==> src/rtl/branch_predictor.sv <==
// Direct-mapped branch target buffer with saturating direction counters.
// Combinational IF lookup, EX-stage training, and branch/mispredict perf counters.
module branch_predictor #(
  parameter int ENTRIES = 16,
  parameter int CTR_W   = 2,
  parameter int TAG_W   = 8
) (
  input  logic        clk,
  input  logic        rst,
  input  logic [31:0] lookup_pc,
  output logic        pred_hit,
  output logic        pred_taken,
  output logic [31:0] pred_target,
  input  logic        upd_valid,
  input  logic [31:0] upd_pc,
  input  logic        upd_uncond,
  input  logic        upd_taken,
  input  logic [31:0] upd_target,
  input  logic        upd_mispredict,
  input  logic        clr,
  output logic [31:0] branch_count,
  output logic [31:0] mispredict_count
);

  localparam int IDX_W = $clog2(ENTRIES);
  localparam logic [CTR_W-1:0] CTR_MAX = '1;
  localparam logic [CTR_W-1:0] CTR_WT  = CTR_W'(1 << (CTR_W - 1));

  logic             valid_q  [ENTRIES];
  logic [TAG_W-1:0] tag_q    [ENTRIES];
  logic [31:0]      target_q [ENTRIES];
  logic [CTR_W-1:0] ctr_q    [ENTRIES];

  logic [IDX_W-1:0] lk_idx, up_idx;
  logic [TAG_W-1:0] lk_tag, up_tag;
  logic             up_hit, up_taken;
  logic [CTR_W-1:0] up_ctr;

  assign lk_idx = lookup_pc[IDX_W+1:2];
  assign lk_tag = lookup_pc[IDX_W+TAG_W+1:IDX_W+2];
  assign up_idx = upd_pc[IDX_W+1:2];
  assign up_tag = upd_pc[IDX_W+TAG_W+1:IDX_W+2];

  // Lookup reads the registered array only, so a same-cycle update is not seen.
  always_comb begin
    pred_hit    = valid_q[lk_idx] && (tag_q[lk_idx] == lk_tag);
    pred_taken  = pred_hit && ctr_q[lk_idx][CTR_W-1];
    pred_target = pred_taken ? target_q[lk_idx] : lookup_pc + 32'd4;
  end

  always_comb begin
    up_hit   = valid_q[up_idx] && (tag_q[up_idx] == up_tag);
    up_taken = upd_uncond || upd_taken;
    up_ctr   = ctr_q[up_idx];
  end

  always_ff @(posedge clk or posedge rst) begin
    if (rst) begin
      for (int unsigned i = 0; i < ENTRIES; i++) begin
        valid_q[IDX_W'(i)]  <= 1'b0;
        tag_q[IDX_W'(i)]    <= '0;
        target_q[IDX_W'(i)] <= '0;
        ctr_q[IDX_W'(i)]    <= '0;
      end
      branch_count     <= '0;
      mispredict_count <= '0;
    end else begin
      if (upd_valid) begin
        branch_count     <= branch_count + 32'd1;
        mispredict_count <= mispredict_count + {31'd0, upd_mispredict};
      end
      // clr takes priority over any allocation or training in the same cycle.
      if (clr) begin
        for (int unsigned i = 0; i < ENTRIES; i++) begin
          valid_q[IDX_W'(i)] <= 1'b0;
        end
      end else if (upd_valid) begin
        if (up_hit) begin
          if (up_taken) begin
            target_q[up_idx] <= upd_target;
            if (upd_uncond || up_ctr == CTR_MAX) ctr_q[up_idx] <= CTR_MAX;
            else                                 ctr_q[up_idx] <= up_ctr + CTR_W'(1);
          end else if (up_ctr != '0) begin
            ctr_q[up_idx] <= up_ctr - CTR_W'(1);
          end
        end else if (up_taken) begin
          valid_q[up_idx]  <= 1'b1;
          tag_q[up_idx]    <= up_tag;
          target_q[up_idx] <= upd_target;
          ctr_q[up_idx]    <= upd_uncond ? CTR_MAX : CTR_WT;
        end
      end
    end
  end

endmodule

==> config.mk <==
export PLATFORM = asap7
export DESIGN_NAME = branch_predictor
export DESIGN_NICKNAME = d
export VERILOG_FILES = /design/src/rtl/branch_predictor.sv
export SDC_FILE = /design/constraint.sdc
export NUM_CORES = 2
export LEC_CHECK = 0
export BUFFER_PORTS_ARGS = -buffer_cell BUFx2_ASAP7_75t_R
export CAP_MARGIN = 10
export CORE_MARGIN = 1.5
export CORE_UTILIZATION = 35
export CORNER = BC
export CTS_CLUSTER_DIAMETER = 15
export DETAILED_ROUTE_END_ITERATION = 8
export GPL_TIMING_DRIVEN = 0
export HOLD_SLACK_MARGIN = 2.0
export PLACE_DENSITY = 0.58
export SLEW_MARGIN = 40
export SYNTH_ARGS = -nofsm -noshare
export SYNTH_HDL_FRONTEND = slang
export SYNTH_SLANG_ARGS = --single-unit
==> constraint.sdc <==
# times in ps, capacitances in fF
create_clock -name clk -period 2430 [get_ports clk]
set_clock_uncertainty 15 [all_clocks]
set_input_delay 729 -clock clk [delete_from_list [all_inputs] [get_ports clk]]
set_output_delay 729 -clock clk [all_outputs]
set_load 0.5 [all_outputs]
; After elaboration in Yosys (flattened, before gate mapping)
; Cells that the tools add are included.
[op_classes]
add_sub_neg = 5
n_lt_le_gt_ge = 3
n_eq_ne = 4
mux = 45
bitwise = 6
n_reduce_logical = 15
[ops]
columns = cell, count
row1 = 512-bit bitwise mux, 1
row2 = 32-bit 2-to-1 mux, 9
row3 = 32-bit binary-select mux with 4-bit select, 1
row4 = 128-bit bitwise mux, 1
row5 = 32-bit demux with 4-bit select, 1
row6 = 32-bit bitwise mux, 3
row7 = 8-bit binary-select mux with 4-bit select, 2
row8 = 16-bit 2-to-1 mux, 4
row9 = 8-bit 2-to-1 mux, 5
row10 = 32-bit by 1-bit adder with 32-bit output, 1
row11 = "32-bit by 1-bit adder with 32-bit output, second input constant", 1
row12 = "32-bit by 3-bit adder with 32-bit output, second input constant", 1
row13 = 8-bit demux with 4-bit select, 1
row14 = 32-bit OR, 1
row15 = 2-bit binary-select mux with 4-bit select, 2
row16 = 8-bit == test, 2
row17 = 16-bit OR, 1
row18 = "5-bit >= comparator, second input constant", 2
row19 = 2-bit 2-to-1 mux, 5
row20 = 4-bit inverter with 5-bit output, 2
row21 = 2-bit nonzero test, 5
row22 = 1-bit binary-select mux with 4-bit select, 2
row23 = 2-bit demux with 4-bit select, 1
row24 = 4-bit AND reduction, 2
row25 = other kinds (11), 22
[totals]
regBits = 752
in_bits = 103
output_inout_bits = 98
word_cells = 144

; Longest topological paths before layout
[depth]
word_depth = 10
mapped_depth = 15
depth_no_buf = 9

; Worst setup path after synthesis
; No wires, ideal clock.
[synth_path]
path_type = in2out
startpoint = input port lookup_pc[3]
endpoint = output port pred_target[31]
t_arrival_ps = 1013.6
required_ps = 1686.0
path_slack_ps = 672.4
cell_stages = 10
n_path_buf = 1
path_cell_list = BUFx2 AND5x2 AND5x2 AND5x2 AND5x2 AND5x2 AND5x2 AND5x1 XOR2x1 AO21x2
[synth_between]
elab_chain_len = 8
elab_cells_between_ends = 18
classes_between = 1 x add/sub / 1 x eq/ne / 13 x mux / 1 x bitwise / 2 x reduce/logical
[synth_rtl]
columns = element, line_no
row1 = from (decl), 10  ; input logic [31:0] lookup_pc,
row2 = 4-bit inverter with 5-bit output (not written as such), "46, 47, 48"
row3 = 8-bit binary-select mux with 4-bit select, 46  ; pred_hit = valid_q[lk_idx] && (tag_q[lk_idx] == lk_tag);
row4 = 8-bit 2-to-1 mux (not written as such) (2 in a row), 46
row5 = 8-bit == test, 46
row6 = 1-bit logical AND, 46
row7 = 1-bit logical AND, 47  ; pred_taken = pred_hit && ctr_q[lk_idx][CTR_W-1];
row8 = 32-bit 2-to-1 mux (*), 48  ; pred_target = pred_taken ? target_q[lk_idx] : lookup_pc + 32'd4;
row9 = to (decl), 13  ; output logic [31:0] pred_target,
; Mark *: on every way between the ends. The rest lies on a longest branch, timed or not. The select of a mux whose other input is x is not followed.

; Worst setup path in the final report
[layout_path]
startpoint = input port lookup_pc[2]
endpoint = output port pred_target[5]
; Same word-level chain as after synthesis.

==> out/results.txt <==
Vias per cell - 8.32
Vias - 48600
MaxCap Viol Count - 0
Max Fclk - 533 MHz
Post-synthesis cell area - 628 sq um
Top area cells in the synthesized netlist - DFFASRHQNx1 45%, NAND2x1 12%, OA21x2 12%
Filler cells - 8894
Startpoint types - input pin
Async S/R FF share, synth - 100%
CTS tree - built
Global-route wire length before repair - 28300 um
DR iter-0 viols - 1318
Die W - 45.3 um
Worst-skew pair later-pin latency - 89 ps
DRT M2 WL - 7410 um
Antenna diodes - 0
Share of cells above drive strength 1 - 36.7%
Final hold viol count - 0
# setup viols final - 0
Synth-to-layout area growth - 13.3%
Crit share post-route - 77.3%
Worst endpoint required time - 1686 ps
WL/cell - 3.51 um
Cells after synthesis - 4435
Design Power - 1350 uW
Worst Slack Setup Final - 552 ps
Pin count of the biggest net entering global routing - 38
Dpl ws - 565 ps
Avg Synthesized Cell Area - 0.142 sq um
RR Startpoint - tag_q[103]
Lkg Pwr - 0.398 uW
WS Path Type - input pin to output port
Most frequent cell after synthesis - NAND2x1
Power Density - 1890 mW/mm^2
Full die area - 0.00206 sq mm
DRC violations left - 0
Final Util - 39.9%
Vias in the first global route - 40600
Multi-input logic area - 302 sq um
H-tree depth - 2
Max Fanout on Critical Path - 10
Clock Tree Root - BUFx8
# hold bufs at CTS - 0
Register area share after synthesis - 45.4%
Synth cell count leaders - 875 x NAND2x1, 752 x DFFASRHQNx1, 713 x OA21x2
Final Wtd Congestion - 0.634
Post-CTS Setup Repair Bufs - 0
M3 WL - 10200 um
Io pins - 201
Rows - 156
Tot GR Track Use - 11.5%
PostCTS Resize Cnt - 0
Max-slew violations - 0
M4 wire len - 2290 um
Wirelength, routed - 20500 um
Hold_sp - valid_q[10]
Starting density of the core - 35.2%
Layout Nets - 5528
Worst-margin pin slew - 90.0 ps
Outcome - complete, no violations
Top FF cell, synth - DFFASRHQNx1
Synth warn - 1
DRT antenna net count - 0
Synth top area share - 45.4%
Leading area contributor after synthesis - DFFASRHQNx1
RSZ-0062 raised after global routing - false
Non-filler cells, final - 5848
Crit end category - output port
PortBufs - 169
Crit path time final - 1878 ps
Yosys reg bits - 752
Die height - 45.3 um
Arr. time, crit path - 1134 ps
Rel. slew slack - 71.9%
Core box area - 0.00178 sq mm
DP HPWL - 15100 um
CP Launch Point - lookup_pc[2]
Hold WC Path Type - register to register
VDD IR max - 0.780 mV
Remaining Overflow, GRT - 0
Number of placed cells counting well taps - 5771
First drt pass iteration count - 6
CTS buffer count - 43
Reg clk slew, reported paths - 15 ps
FF+latch area - 285 sq um
Clock sink count - 752
Clock buffer depth - 3
Cell variety after synth - 38
sequential cells by signal, indices dropped and copies added (netlist names):
register          count
valid_q              16
mispredict_count     32
target_q            512
ctr_q                32
branch_count         32
tag_q               128
worst max-delay path, stage by stage:
cell and delay (ps):
BUFx2 20, BUFx2 33, BUFx2 36, BUFx2 36, BUFx2 32, BUFx2 34, BUFx2 41, BUFx2 40
AND3x1 31, XNOR2x2 26, AO21x1 16, OA21x2 15, BUFx2 15
routing by layer:
metal,vias up,global-route usage [%],part of all wire (%)
M1,16100,-,-
M2,28500,26.9,36
M3,3589,24.2,50
M4,370,2.96,11
M5,20,2.20,2.9
M6,2,0.0267,0.083
M7,-,0.00268,0
final timing paths:
path / slack (ps) / depth (start not counted) / to
setup / recovery: 552 / 13 / pred_target[5]
hold / removal: 23 / 1 / valid_q[10]
setup reg to reg: 2045 / 12 / tag_q[7]
hold reg to reg: 23 / 1 / valid_q[10]
max in group asynchronous: 1527 / 9 / target_q[500]
min in group asynchronous: 641 / 2 / tag_q[72]
per-stage QoR:
step	instance area (sq um)	hold slack, ps	TNS, ps
after floorplan	660	22.0	0
after global placement	684	23.1	-178325
after detailed placement	692	23.3	0
after CTS	711	23.4	0
after global routing	711	23.9	0
final	711	23.4	0
placed cells by master (no fill, tap or decap), types with 5 or more instances in the layout:
cell type,Yosys,routed
BUFx16f,0,63
OR2x2,22,22
OA21x2,713,713
XNOR2x2,67,67
OA211x2,265,265
AND2x2,235,235
TIEHIx1,1,752
NOR2x1,80,80
BUFx8,0,12
AND5x2,6,6
AND5x1,10,10
INVx5,0,5
BUFx12,0,8
XOR2x2,18,18
NAND3x1,7,7
OR3x1,71,71
BUFx3,32,32
AOI21x1,62,62
NAND2x1,875,875
AO32x1,7,7
AND4x1,15,15
DFFASRHQNx1,752,752
AO21x1,284,284
OR4x1,49,49
AOI22x1,12,12
OA33x2,6,6
INVx4,0,5
AO33x2,6,6
AND3x1,45,45
OR5x1,8,8
OAI21x1,168,168
INVx1,252,251
BUFx2,353,526
where the power goes:
part           internal (uW)  switching, uW  total, uW
Sequential               534           70.2        604
Combinational            200            163        363
Clock                    197            183        380
cells by family (layout without fill, tap and decap cells):
| logic type | count (synthesis) | after routing | share of synthesized area, % |
|---|---|---|---|
| flops | 752 | 752 | 45.4 |
| buf+inv | 642 | 913 | 6.40 |
| other cells | 1 | 752 | 0.00697 |
| simple gates | 1424 | 1424 | 20.4 |
| xor+xnor | 87 | 87 | 2.23 |
| compound gates | 1529 | 1529 | 25.6 |
layout make-up:
cell class | count | share of cell area, %
Timing Repair Buffer | 194 | 2.86
Tie cell | 752 | 4.62
Buffer | 390 | 4.10
Tap cell | 391 | 1.60
Clock inverter | 15 | 0.361
Clock buffer | 62 | 2.31
Inverter | 252 | 1.55
Sequential cell | 752 | 40.1
Multi-Input combinational cell | 3040 | 42.5
Note: power is estimated with default switching activity, not from simulation.
